==> src/rtl/path_replay.sv <==
// rtl/path_replay.sv - collects a solver path burst into a LIFO and replays it start-to-target
//
// Purpose:
//   A maze solver emits its path target-first as a burst of in_valid cycles.
//   The block stacks the coordinates (up to 128), checks that consecutive
//   entries are unit steps and that the path runs (13,13) -> (1,1), then
//   replays the stack in reverse (start-to-target) over a valid/ready port
//   and pulses done with the burst summary.
//
// Ports:
//   clk, rst_n        rising-edge clock, asynchronous active-low reset
//   in_valid          solver coordinate strobe, a run of 1s is one burst
//   maze_not_valid    solver "no path" verdict, sampled with in_valid
//   in_x, in_y        path coordinate (4 bits each)
//   out_ready         downstream accepts the presented coordinate
//   out_valid         replay coordinate valid
//   out_x, out_y      replayed coordinate
//   out_last          final replayed coordinate
//   done              one-cycle pulse ending every burst
//   path_len          stored entry count, valid with done and held after
//   path_err          path check failed, valid with done and held after
//   no_path           solver reported no path, valid with done and held after
//   busy              high outside IDLE

module path_replay (
   input  logic       clk,
   input  logic       rst_n,
   input  logic       in_valid,
   input  logic       maze_not_valid,
   input  logic [3:0] in_x,
   input  logic [3:0] in_y,
   input  logic       out_ready,
   output logic       out_valid,
   output logic [3:0] out_x,
   output logic [3:0] out_y,
   output logic       out_last,
   output logic       done,
   output logic [7:0] path_len,
   output logic       path_err,
   output logic       no_path,
   output logic       busy
);

   typedef enum logic [1:0] {
      S_IDLE    = 2'd0,
      S_COLLECT = 2'd1,
      S_REPLAY  = 2'd2,
      S_REPORT  = 2'd3
   } state_t;

   localparam logic [7:0] TARGET_XY = 8'hDD;   // (13,13), first entry of a legal burst
   localparam logic [7:0] START_XY  = 8'h11;   // (1,1), last entry of a legal burst
   localparam logic [7:0] DEPTH     = 8'd128;

   state_t     state_q, state_d;
   logic [7:0] count_q, count_d;
   logic [6:0] rd_idx_q, rd_idx_d;
   logic       err_q, err_d;
   logic [7:0] first_q, first_d;       // entry 0, kept for the end-of-burst check
   logic [7:0] prev_q, prev_d;         // most recently stored entry
   logic [7:0] path_len_q, path_len_d;
   logic       path_err_q, path_err_d;
   logic       no_path_q, no_path_d;

   logic [7:0] mem [0:127];
   logic       wr_en;
   logic [6:0] wr_idx;
   logic [7:0] wr_data;
   logic [7:0] rd_data;

   // True when a and b are exactly one grid step apart (|dx|+|dy| == 1).
   function automatic logic is_step(input logic [7:0] a, input logic [7:0] b);
      logic [3:0] dx;
      logic [3:0] dy;
      logic [4:0] sum;
      dx  = (a[7:4] >= b[7:4]) ? (a[7:4] - b[7:4]) : (b[7:4] - a[7:4]);
      dy  = (a[3:0] >= b[3:0]) ? (a[3:0] - b[3:0]) : (b[3:0] - a[3:0]);
      sum = {1'b0, dx} + {1'b0, dy};
      return (sum == 5'd1);
   endfunction

   always_comb begin
      state_d    = state_q;
      count_d    = count_q;
      rd_idx_d   = rd_idx_q;
      err_d      = err_q;
      first_d    = first_q;
      prev_d     = prev_q;
      path_len_d = path_len_q;
      path_err_d = path_err_q;
      no_path_d  = no_path_q;
      wr_en      = 1'b0;
      wr_idx     = count_q[6:0];
      wr_data    = {in_x, in_y};

      case (state_q)
         S_IDLE: begin
            if (in_valid) begin
               if (maze_not_valid) begin
                  path_len_d = 8'd0;
                  path_err_d = 1'b0;
                  no_path_d  = 1'b1;
                  state_d    = S_REPORT;
               end else begin
                  wr_en   = 1'b1;
                  wr_idx  = 7'd0;
                  count_d = 8'd1;
                  first_d = wr_data;
                  prev_d  = wr_data;
                  err_d   = 1'b0;
                  state_d = S_COLLECT;
               end
            end
         end

         S_COLLECT: begin
            if (in_valid) begin
               if (maze_not_valid) begin
                  err_d = 1'b1;
               end
               if (count_q == DEPTH) begin
                  // Stack full: entry dropped, count saturates.
                  err_d = 1'b1;
               end else begin
                  wr_en   = 1'b1;
                  count_d = count_q + 8'd1;
                  prev_d  = wr_data;
                  if (!is_step(wr_data, prev_q)) begin
                     err_d = 1'b1;
                  end
               end
            end else begin
               if (first_q != TARGET_XY || prev_q != START_XY) begin
                  err_d = 1'b1;
               end
               // count is 1..128 here; the 7-bit truncation maps 128 to top index 127.
               rd_idx_d = 7'(count_q - 8'd1);
               state_d  = S_REPLAY;
            end
         end

         S_REPLAY: begin
            if (out_ready) begin
               if (rd_idx_q == 7'd0) begin
                  path_len_d = count_q;
                  path_err_d = err_q;
                  no_path_d  = 1'b0;
                  state_d    = S_REPORT;
               end else begin
                  rd_idx_d = rd_idx_q - 7'd1;
               end
            end
         end

         S_REPORT: begin
            count_d  = 8'd0;
            err_d    = 1'b0;
            rd_idx_d = 7'd0;
            state_d  = S_IDLE;
         end

         default: begin
            state_d = S_IDLE;
         end
      endcase
   end

   always_ff @(posedge clk or negedge rst_n) begin
      if (!rst_n) begin
         state_q    <= S_IDLE;
         count_q    <= 8'd0;
         rd_idx_q   <= 7'd0;
         err_q      <= 1'b0;
         first_q    <= 8'd0;
         prev_q     <= 8'd0;
         path_len_q <= 8'd0;
         path_err_q <= 1'b0;
         no_path_q  <= 1'b0;
      end else begin
         state_q    <= state_d;
         count_q    <= count_d;
         rd_idx_q   <= rd_idx_d;
         err_q      <= err_d;
         first_q    <= first_d;
         prev_q     <= prev_d;
         path_len_q <= path_len_d;
         path_err_q <= path_err_d;
         no_path_q  <= no_path_d;
      end
   end

   // Path storage carries no reset; only entries below count are ever read.
   always_ff @(posedge clk) begin
      if (wr_en) begin
         mem[wr_idx] <= wr_data;
      end
   end

   assign rd_data = mem[rd_idx_q];

   // Replay outputs are decoded from the registered state and index, so they
   // are stable across stalls and drop to zero as soon as reset asserts.
   always_comb begin
      out_valid = (state_q == S_REPLAY);
      out_x     = out_valid ? rd_data[7:4] : 4'd0;
      out_y     = out_valid ? rd_data[3:0] : 4'd0;
      out_last  = out_valid && (rd_idx_q == 7'd0);
      done      = (state_q == S_REPORT);
      busy      = (state_q != S_IDLE);
      path_len  = path_len_q;
      path_err  = path_err_q;
      no_path   = no_path_q;
   end

endmodule

==> config.mk <==
export PLATFORM = ihp-sg13g2
export DESIGN_NAME = path_replay
export DESIGN_NICKNAME = d
export VERILOG_FILES = /design/src/rtl/path_replay.sv
export SDC_FILE = /design/constraint.sdc
export NUM_CORES = 1
export LEC_CHECK = 0
export BUFFER_PORTS_ARGS = -buffer_cell sg13g2_buf_4
export CORE_ASPECT_RATIO = 1.75
export CORE_MARGIN = 30
export CORE_UTILIZATION = 50
export DETAILED_ROUTE_END_ITERATION = 10
export PLACE_DENSITY = 0.68
export SYNTH_ARGS = -nofsm -noshare
export SYNTH_HDL_FRONTEND = slang
export SYNTH_SLANG_ARGS = --single-unit
export TNS_END_PERCENT = 10
==> constraint.sdc <==
create_clock -name clk -period 4.4 [get_ports clk]
set_input_delay 0.44 -clock clk [delete_from_list [all_inputs] [get_ports clk]]
set_output_delay 0.44 -clock clk [all_outputs]
set_load 0.03 [all_outputs]
Yosys cells after proc, flatten, opt, wreduce, memory -nomap -nowiden
Memories as Yosys holds them, arrays and structs flattened.
Cells that the tools add are included.
- register bits after elaboration: 44
- memory bits (writable): 1024
- input port bits: 13
- output and inout bits: 22
- logic and storage cells: 111
- memories: 1
- memory list (memory ; depth ; width ; rd ports ; clocked after Yosys merged registers in ; wr ports ; line ; RTL):
    mem ; 128 ; 8 ; 1 ; 0 ; 1 ; 65 ; logic [7:0] mem [0:127];
- $add $sub $neg: 8
- $lt $le $gt $ge: 2
- equal/unequal tests: 18
- multiplexer cells: 56
- bitwise gates (word level): 1
- reductions and logical operators: 16
- operator list (operator ; count):
    two-way mux 8 bit ; 12
    two-way mux 7 bit ; 6
    case mux 8 bit (2 select lines) ; 2
    case mux 8 bit (3 select lines) ; 1
    case mux 7 bit (3 select lines) ; 1
    two-way mux 1 bit ; 20
    AND reduction 5 bit ; 4
    two-way mux 4 bit ; 4
    inequality test 2 bit (second input constant) ; 8
    subtractor 4 bit ; 4
    subtractor 7 x 1 -> 7 bit (second input constant) ; 2
    two-way mux 2 bit ; 5
    adder 8 x 1 -> 8 bit (second input constant) ; 1
    == test 8 bit (second input constant) ; 1
    greater-or-equal comparator 4 bit ; 2
    inequality test 8 x 5 -> 1 bit (second input constant) ; 1
    inequality test 8 bit (second input constant) ; 1
    case mux 2 bit (4 select lines) ; 1
    AND reduction 4 bit ; 2
    logical NOT 7 bit ; 1
    case mux 1 bit (2 select lines) ; 3
    nonzero test 2 bit ; 3
    nonzero test 3 bit ; 2
    adder 4 x 4 -> 5 bit ; 1
    other kinds (12) ; 13

Depth between registers and ports, before layout
Gate-level depths: netlist (run 1).
- depth in word-level cells: 8
- gate-level depth with buffers: 13
- mapped depth without buffers: 8

Worst setup path after synthesis (run 1)
OpenSTA, ideal clock, no wires.
- kind: register -> output
- start point: register rd_idx_q[2]
- end point: output out_y[2]
- data arrival time: 1.456 ns
- setup slack: 2.504 ns
- cell stages (with the launch flop): 10
- path buffers: 4
- path through: dfrbpq_1 buf_4 buf_4 buf_4 buf_4 a21oi_1 mux2_1 a221oi_1 o21ai_1 a221oi_1
- longest elaborated chain between the ends: 2
- RTL lines (element ; line ; RTL):
    start: declaration ; 57 ; logic [6:0] rd_idx_q, rd_idx_d;
    start signal: assignment ; 182 ; rd_idx_q <= rd_idx_d;
    memory read (128 x 8 bit) ; n/a ;
    two-way mux 4 bit ; 206 ; out_y = out_valid ? rd_data[3:0] : 4'd0;
    end: declaration ; 35 ; output logic [3:0] out_y,
No other way between the ends.

Worst setup path in the final report (run 1)
- start point: register rd_idx_q[0]
- end point: output out_y[1]
Same word-level chain as after synthesis.

==> results of run 1 <==
## per-stage QoR
stage	area, µm²	hold WS (ns)	setup WS (ns)	power, W	cells
after floorplan	101000	0.260	2.50	0.0180	5003
after global placement	99400	0.271	1.10	0.0190	5037
after detailed placement	99400	0.276	1.15	0.0190	5037
after CTS	108000	0.0764	0.622	0.0283	5227
after global routing	108000	0.0435	0.424	0.0290	5227
final	108000	0.213	0.710	0.0283	5227
## flip-flops by register name, indices dropped and copies added, names as in the netlist
register,count
state_q,2
path_err,1
count_q,8
first_q,8
rd_idx_q,7
prev_q,8
err_q,1
path_len,8
no_path,1
mem,1024
## per-layer routing
layer	share of wire (%)	global-route usage (%)	routed length, µm	vias up
Metal4	4.6	0.338	9270	17
Metal1	-	-	-	16700
Metal5	0.099	0	198	-
Metal2	57	28.5	114000	16500
Metal3	38	14.7	77000	1033
## cell families after synthesis
kind of cell	share of synthesized area, %
buf+inv	6.07
flops	55.8
compound gates	5.70
xor+xnor	0.124
mux	24.5
simple gates	7.75
other cells	0.00774
## power groups by stage
stage / registers (W) / clock network (W) / logic, W
global placement: 0.0139 / 0 / 0.00514
floorplan: 0.0138 / 0 / 0.00423
CTS: 0.0138 / 0.00935 / 0.00516
finish: 0.0138 / 0.00934 / 0.00518
global route: 0.0138 / 0.00971 / 0.00545
detailed placement: 0.0139 / 0 / 0.00514
## final cells by class
type	instances	share of cell area (%)
clock inverters	1	0.0101
repair buffers	479	3.53
flip-flops and latches	1068	48.4
clock buffers	189	7.94
inverters	31	0.160
tie cells	1024	6.88
multi-input cells	2435	33.0
## cell usage in the layout, fill, tap and decap left out, types with 20 or more instances in the layout
| master | netlist | final |
|---|---|---|
| buf_4 | 142 | 38 |
| inv_1 | 29 | 29 |
| nor3_1 | 37 | 37 |
| buf_16 | 2 | 189 |
| buf_1 | 156 | 416 |
| dfrbpq_1 | 1068 | 1068 |
| nand2_2 | 63 | 63 |
| a22oi_1 | 29 | 29 |
| mux2_1 | 735 | 735 |
| o21ai_1 | 465 | 465 |
| nor2b_1 | 40 | 40 |
| nand3_1 | 20 | 20 |
| nand2b_1 | 59 | 59 |
| buf_2 | 82 | 24 |
| a221oi_1 | 22 | 22 |
| nand2_1 | 442 | 442 |
| mux4_1 | 253 | 253 |
| nor2_1 | 111 | 111 |
| tiehi | 1 | 1024 |
| a21oi_1 | 44 | 44 |
## how the worst min path moves through the flow
stage | start | end | slack, ns | cells after the start
2_1_floorplan | mem[23][2]$_DFFE_PP_ | mem[23][2]$_DFFE_PP_ | 0.26 | 2
3_3_place_gp | mem[10][6]$_DFFE_PP_ | mem[10][6]$_DFFE_PP_ | 0.27 | 2
3_5_place_dp | mem[58][6]$_DFFE_PP_ | mem[58][6]$_DFFE_PP_ | 0.28 | 2
4_1_cts | rst_n | prev_q[4]$_DFFE_PN0P_ | 0.08 | 1
5_1_grt | rst_n | prev_q[4]$_DFFE_PN0P_ | 0.04 | 1
6_report | rst_n | prev_q[4]$_DFFE_PN0P_ | 0.21 | 1
==> impl_metrics.toml, run 1 <==
[worst_setup_path]
start_kind = "flip-flop"
crit_end = "out_y[1]"
regToRegSetupSlack_ns = 1.50
r2r_cells = 10
r2r-end = "mem[48][6]$_DFFE_PP_"
crit_type = "reg2out"
cp_data_required_time_ns = 3.96
r2r_start = "count_q[6]$_DFFE_PN0P_"
crit_arrival_ns = 3.25
worstPathCellList = "buf_8 > buf_2 > buf_4 > buf_1 > buf_1 > mux4_1 > nand2b_1 > o21ai_1 > nor3_1 > nor4_1 > a221oi_1 > buf_4"
cp_max_fo = 8
crit_path_start = "rd_idx_q[0]$_DFFE_PN0P_"
cp_slowest_cell = "dfrbpq_1"
cp.depth = 12
cp_num_buf_inv = 6
cp-end-kind = "output port"
critical-path-top-delay-family = "buffers and inverters"
cpPeakStageDelay_ns = 0.44

[floorplan]
nWellTaps = 0
start_util_pct = 50.2
core_um2 = 187000
rows = 151
dieArea_um2 = 245000
die_x_um = 387
io_pins = 35
die_h_um = 633

[outcome]
violations = "max-fanout violations"
status = "complete, but fails checks"

[min_path]
hold_class = "in2async"

[clock_tree]
tritoncts = "done"
cts_resized = 0
cts_setup_buffers = 0
cts_buffers = 183
path_clk_slew_ns = 0.03
ctsHtreeMaxLevel = 5
clk_latency_ns = 0.43
clk_path_buf_depth = 4
root_buffer = "buf_16"
holdBufCountCts = 0
numClockSinks = 1068

[power_and_ir_drop]
powerDensity_nw_per_um2 = 262
power_frac_seq_pct = 48.7
pwr-share-comb_pct = 18.3
intPower_w = 0.0227
clkPwrFrac_pct = 33.0
p_leak_nw = 5620
p_switching_w = 0.00562
swShare_pct = 19.8
peakVddDrop_mv = 5.25

[route]
drt_iter0_markers = 2415
antenna_left = 0
drc = 0
dr.pass1.iters = 5
wl_per_cell_um = 38.3
vias_per_cell = 6.55
via_count = 34200
routed_wl_um = 200000

[timing]
period_needed_ns = 3.69
finalMaxSlewViolations = 0
rsz0062_at_grt = "no"
fmax_mhz = 271
drv_fanout = 1
finClkSkew_ns = 0.0175
setup_viol = 0
finalHoldViolCount = 0
period_share_pct = 83.9
setup_tns_ns = 0
timing_worst_slew_pin_value_ns = 1.04
slew-limit-headroom_pct = 58.7

[global_route]
grt_usage_pct = 10.5
grt_pass1_vias = 34400
grt_start_max_net_pins = 17
grt_pass1_wl_um = 289000
antenna_found_initial = 2
gr-total-overflow = 0

[synthesis]
yosysWarnings = 1
yosysTopAreaCellShare_pct = 55.8
synth_seq_area_share_pct = 55.8
synth_area_um2 = 93700
post-synth-top-count-cell = "dfrbpq_1"
synthFlopType = "dfrbpq_1"
synth_seq_cells = 1068
yosysUniqueCellTypes = 41
synthTopCellsByCount = "1068 x dfrbpq_1, 735 x mux2_1, 465 x o21ai_1, 442 x nand2_1, 253 x mux4_1"
yosys-top-cells-area = "dfrbpq_1 56%, mux2_1 14%, mux4_1 10%"
synth_top_area_cell = "dfrbpq_1"
syn-instance-count = 3980
syn_area_per_cell_um2 = 23.5

[layout]
n_antenna_cell = 0
area_delta_synth_final_pct = 15.3
num-fill-cells = 9122
drive_gt1_share_pct = 6.54
multiInputGateArea_um2 = 35700
nets = 5235
final_util_pct = 57.9
regArea_um2 = 52300

[place]
port_buffers = 34
hpwl_um = 154000
gp_congestion = 0.490

[job]
cap_viol_max_count = 0
Note: power is estimated with default switching activity, not from simulation.
==> run 2: changes to the inputs <==
PLACE_DENSITY = 0.71   (was 0.68)
clock period = 3 ns   (was 4.4 ns; I/O delays follow)
==> impl_metrics.toml, run 2 (synthesis gave the netlist of run 1 again) <==
[layout]
final_cells = 5348
drive_gt1_share_pct = 8.45
largest_reg_flops = 1024
area_delta_synth_final_pct = 17.0
top_register = "mem"
final_common_cell = "dfrbpq_1"
final_cell_area_um2 = 110000
n_antenna_cell = 0
nets = 5356
final_util_pct = 58.8
layout_common_cells = "1065 x dfrbpq_1, 1024 x tiehi, 735 x mux2_1"

[power_and_ir_drop]
p_leak_nw = 5560
peakVddDrop_mv = 14.4
total_power_w = 0.0419
powerDensity_nw_per_um2 = 382

[clock_tree]
numClockSinks = 1068
clk_path_buf_depth = 4
root_buffer = "buf_16"
cts_buffers = 183
clk_latency_ns = 0.44
ctsHtreeMaxLevel = 5
path_clk_slew_ns = 0.03
tritoncts = "done"

[timing]
period_needed_ns = 2.94
setup_viol = 0
slew-limit-headroom_pct = 60.0
period_share_pct = 98.0
fmax_mhz = 340
finalHoldViolCount = 0
whs_ns = 0.109
rsz0062_at_grt = "yes"
finClkSkew_ns = 0.0360
finalMaxSlewViolations = 0
timing_worst_slew_pin_value_ns = 1.00
drv_fanout = 1

[global_route]
grt_pass1_vias = 35200
grt_pass1_wl_um = 295000
gr-total-overflow = 0
grt_start_max_net_pins = 17
antenna_found_initial = 0
grt_usage_pct = 10.8

[outcome]
violations = "max-fanout violations"
status = "complete, but fails checks"

[route]
dr.pass1.iters = 5
vias_per_cell = 6.62
via_count = 35400
antenna_left = 0
routed_wl_um = 206000
drc = 0
drt_iter0_markers = 2537
wl_per_cell_um = 38.5

[worst_setup_path]
cp-end-kind = "output port"
crit_end = "out_y[2]"
cp_data_required_time_ns = 2.70
r2r_cells = 8
r2r-end = "mem[93][5]$_DFFE_PP_"
crit_arrival_ns = 2.64
crit_path_start = "rd_idx_q[2]$_DFFE_PN0P_"
crit_type = "reg2out"
start_kind = "flip-flop"
r2r_start = "state_q[0]$_DFFE_PN0P_"
cp_max_fo = 7
regToRegSetupSlack_ns = 0.46

[place]
hpwl_um = 160000
dp.cells = 5152
port_buffers = 34
place_area_um2 = 101000
gp_congestion = 0.537

[floorplan]
rows = 151
core_um2 = 187000
start_util_pct = 50.2
nWellTaps = 0
dieArea_um2 = 245000
io_pins = 35
die_h_um = 633
die_x_um = 387

[job]
cap_viol_max_count = 0

[min_path]
hold_class = "in2reg"
run 2: cell types whose count changed in the layout (fill, tap and decap cells not counted), moves of 3 or more:
| cell | delta |
|---|---|
| dfrbpq_1 | -3 |
| buf_8 | +22 |
| dfrbpq_2 | +3 |
| nor3_1 | -3 |
| buf_1 | +25 |
| buf_4 | +19 |
| a21oi_2 | +4 |
| buf_2 | +51 |
| nor3_2 | +3 |
| a21oi_1 | -4 |
| buf_16 | +3 |
run 2: how the worst min path moves through the flow:
stage                     slack [ns]                  start  cells past startpoint                     end
after floorplan                 0.26   mem[23][2]$_DFFE_PP_                      2    mem[23][2]$_DFFE_PP_
after global placement          0.27  mem[121][5]$_DFFE_PP_                      2   mem[121][5]$_DFFE_PP_
after detailed placement        0.28  mem[121][5]$_DFFE_PP_                      2   mem[121][5]$_DFFE_PP_
after CTS                       0.01                in_x[2]                      2   mem[120][6]$_DFFE_PP_
after global routing           0.004                in_x[1]                      2    mem[16][5]$_DFFE_PP_
final                           0.11               in_valid                      2  state_q[0]$_DFFE_PN0P_
run 2: report_power, final:
group	switching, W	total (W)	internal [W]
Sequential	0.000251	0.0202	0.0199
Combinational	0.00355	0.00805	0.00449
Clock	0.00451	0.0137	0.00917
Total	0.00831	0.0419	0.0336
run 2: stage by stage:
stage / setup slack (ns) / TNS, ns
2_1_floorplan: 1.24 / 0
6_report: 0.0610 / 0
3_3_place_gp: 0.156 / 0
3_5_place_dp: 0.189 / 0
4_1_cts: -0.00285 / -0.00285
5_1_grt: -0.124 / -0.222
run 2: timing repair:
| item | 4_1_cts | 5_1_grt |
|---|---|---|
| endpoints found under the setup margin | 6 | 8 |
| gates resized for setup | 23 | 39 |
| hold buffers | 0 | 1 |
| setup buffers | 1 | 4 |
| pin swaps | 4 | 8 |
| endpoints found under the hold margin | 0 | 1 |
run 2: final cells by class:
type | instances | area, µm²
Sequential cell | 1068 | 52300
Clock buffer | 189 | 8570
Multi-Input combinational cell | 2435 | 35800
Clock inverter | 1 | 10.9
Fill cell | 9007 | 76900
Timing Repair Buffer | 600 | 5400
Inverter | 31 | 172
Tie cell | 1024 | 7430
run 2: worst max-delay path: stages, from the launching register on:
cell and delay [ns]:
dfrbpq_1 0.20, buf_2 0.18, buf_2 0.20, buf_2 0.21
mux4_1 0.14, mux2_1 0.10, nand2_1 0.09, o21ai_1 0.07
mux2_1 0.20, o21ai_1 0.13, a221oi_1 0.44, buf_2 0.19
buf_8 0.08
run 2: layer usage:
| layer | up-vias | wire [µm] | GRT usage (%) |
|---|---|---|---|
| Metal5 | - | 366 | 0 |
| Metal3 | 1260 | 76000 | 14.4 |
| Metal4 | 33 | 14800 | 1.25 |
| Metal1 | 17000 | - | - |
| Metal2 | 17100 | 115000 | 29.2 |
==> run 3: changes to the inputs <==
GPL_TIMING_DRIVEN = 0   (was unset)
RECOVER_POWER = 50   (was unset)
==> impl_metrics.toml, run 3 (synthesis gave the netlist of run 1 again) <==
[timing]
finalHoldViolCount = 0
setup_ws_ns = -0.00530
finClkSkew_ns = 0.0234
timing_worst_slew_pin_value_ns = 0.820
drv_fanout = 3
period_needed_ns = 3.01
slew-limit-headroom_pct = 67.3
setup_viol = 3
whs_ns = 0.112
setup_tns_ns = -0.0105
rsz0062_at_grt = "yes"
period_share_pct = 100
finalMaxSlewViolations = 0
fmax_mhz = 333

[floorplan]
die_h_um = 633
start_util_pct = 50.2
core_um2 = 187000
die_x_um = 387
rows = 151
io_pins = 35
dieArea_um2 = 245000
nWellTaps = 0

[min_path]
hold_class = "in2reg"
min_path_cells = 3
worstHoldStart = "in_valid"
min_to = "state_q[1]$_DFFE_PN0P_"

[power_and_ir_drop]
powerDensity_nw_per_um2 = 405
peakVddDrop_mv = 16.8
p_leak_nw = 5310

[outcome]
violations = "max-fanout violations, negative setup slack"
status = "complete, but fails checks"

[layout]
regArea_um2 = 52300
largest_reg_flops = 1024
layout_common_cells = "1065 x dfrbpq_1, 1024 x tiehi, 728 x mux2_1"
final_common_cell = "dfrbpq_1"
nets = 5660
final_util_pct = 62.5
drive_gt1_share_pct = 10.8
area_delta_synth_final_pct = 24.4
top_register = "mem"
multiInputGateArea_um2 = 35800
num-fill-cells = 8556

[worst_setup_path]
cp_data_required_time_ns = 3.31
r2r_start = "count_q[3]$_DFFE_PN0P_"
r2r_cells = 13
crit_arrival_ns = 3.31
cp_max_fo = 8
regToRegSetupSlack_ns = -0.005
crit_type = "reg2reg"
r2r-end = "mem[15][0]$_DFFE_PP_"
start_kind = "flip-flop"
cp-end-kind = "flip-flop"

[clock_tree]
tritoncts = "done"
cts_buffers = 183
path_clk_slew_ns = 0.03
root_buffer = "buf_16"
ctsHtreeMaxLevel = 5
holdBufCountCts = 0
clk_path_buf_depth = 4
numClockSinks = 1068
clk_latency_ns = 0.44

[route]
wl_per_cell_um = 52.9
antenna_left = 0
via_count = 40700
routed_wl_um = 299000
drc = 0
wl_metal4_um = 49700
drt_iter0_markers = 4839
drt-metal2-wl_um = 140000
wl_metal3_um = 109000
vias_per_cell = 7.19
dr.pass1.iters = 5

[place]
port_buffers = 25
hpwl_um = 229000
gp_congestion = 0.582

[global_route]
grt_pass1_wl_um = 391000
grt_usage_pct = 15.5
grt_start_max_net_pins = 17
gr-total-overflow = 0
antenna_found_initial = 14
grt_pass1_vias = 37300

[job]
cap_viol_max_count = 0
[run 3: cell types whose count changed in the layout (fill, tap and decap cells not counted), moves of 28 or more]
cell	delta
buf_16	+90
buf_8	+57
nand2_2	-28
buf_2	-28
nand2_1	+28
buf_4	+32
buf_1	+152
[run 3: layout make-up]
cell class	instances	share of cell area, %
Tie cell	1024	6.38
Sequential cell	1068	44.9
Clock buffer	189	7.35
Antenna cell	9	0.0420
Multi-Input combinational cell	2435	30.8
Timing Repair Buffer	465	5.23
Buffer	439	5.20
Inverter	31	0.149
Clock inverter	1	0.00934
[run 3: layer usage]
metal,GRT usage [%],vias up,part of all wire [%]
Metal5,0.159,-,0.45
Metal4,5.90,121,17
Metal3,20.2,2876,36
Metal2,38.3,20000,47
Metal1,-,17700,-
[run 3: worst max-delay path by stage]
stage               slack (ns)              endpoint  cells past startpoint               startpoint
floorplan                 1.24              out_y[2]                      9  rd_idx_q[2]$_DFFE_PN0P_
global route             -0.08              out_y[2]                     12  rd_idx_q[1]$_DFFE_PN0P_
global placement         -0.46              out_x[0]                     10  rd_idx_q[1]$_DFFE_PN0P_
CTS                      -0.02              out_x[1]                     13  rd_idx_q[0]$_DFFE_PN0P_
finish                  -0.005  mem[15][0]$_DFFE_PP_                     13   count_q[3]$_DFFE_PN0P_
detailed placement       -2.15              out_y[2]                     14  rd_idx_q[2]$_DFFE_PN0P_
[run 3: what timing repair did]
item,CTS,global route
pin swaps,35,35
setup endpoints to repair,11,8
gates resized for setup,419,66
setup buffers,92,28
[run 3: power by group]
part	switching (W)	internal, W
combinational	0.00649	0.00675
sequential	0.000176	0.0199
clock	0.00466	0.00917
total	0.0113	0.0359
[run 3: critical path, cell delays in order, from the launching register on]
cell and delay, ns:
dfrbpq_1 0.20, buf_16 0.09, buf_1 0.14, nor4_1 0.43, nand3_1 0.29, nand2b_1 0.08, buf_1 0.25, nor2_2 0.14
buf_8 0.11, buf_1 0.42, nand2_2 0.14, buf_8 0.11, buf_1 0.24, mux2_1 0.22
[run 3: metrics by stage]
step / cell area (µm²) / std cells / setup WS (ns) / total power [W]
6_report: 117000 / 5661 / -0.00530 / 0.0472
5_1_grt: 117000 / 5659 / -0.0790 / 0.0479
4_1_cts: 117000 / 5628 / -0.0223 / 0.0466
3_5_place_dp: 104000 / 5352 / -2.15 / 0.0309
3_3_place_gp: 101000 / 5028 / -0.461 / 0.0298
2_1_floorplan: 101000 / 5003 / 1.24 / 0.0264
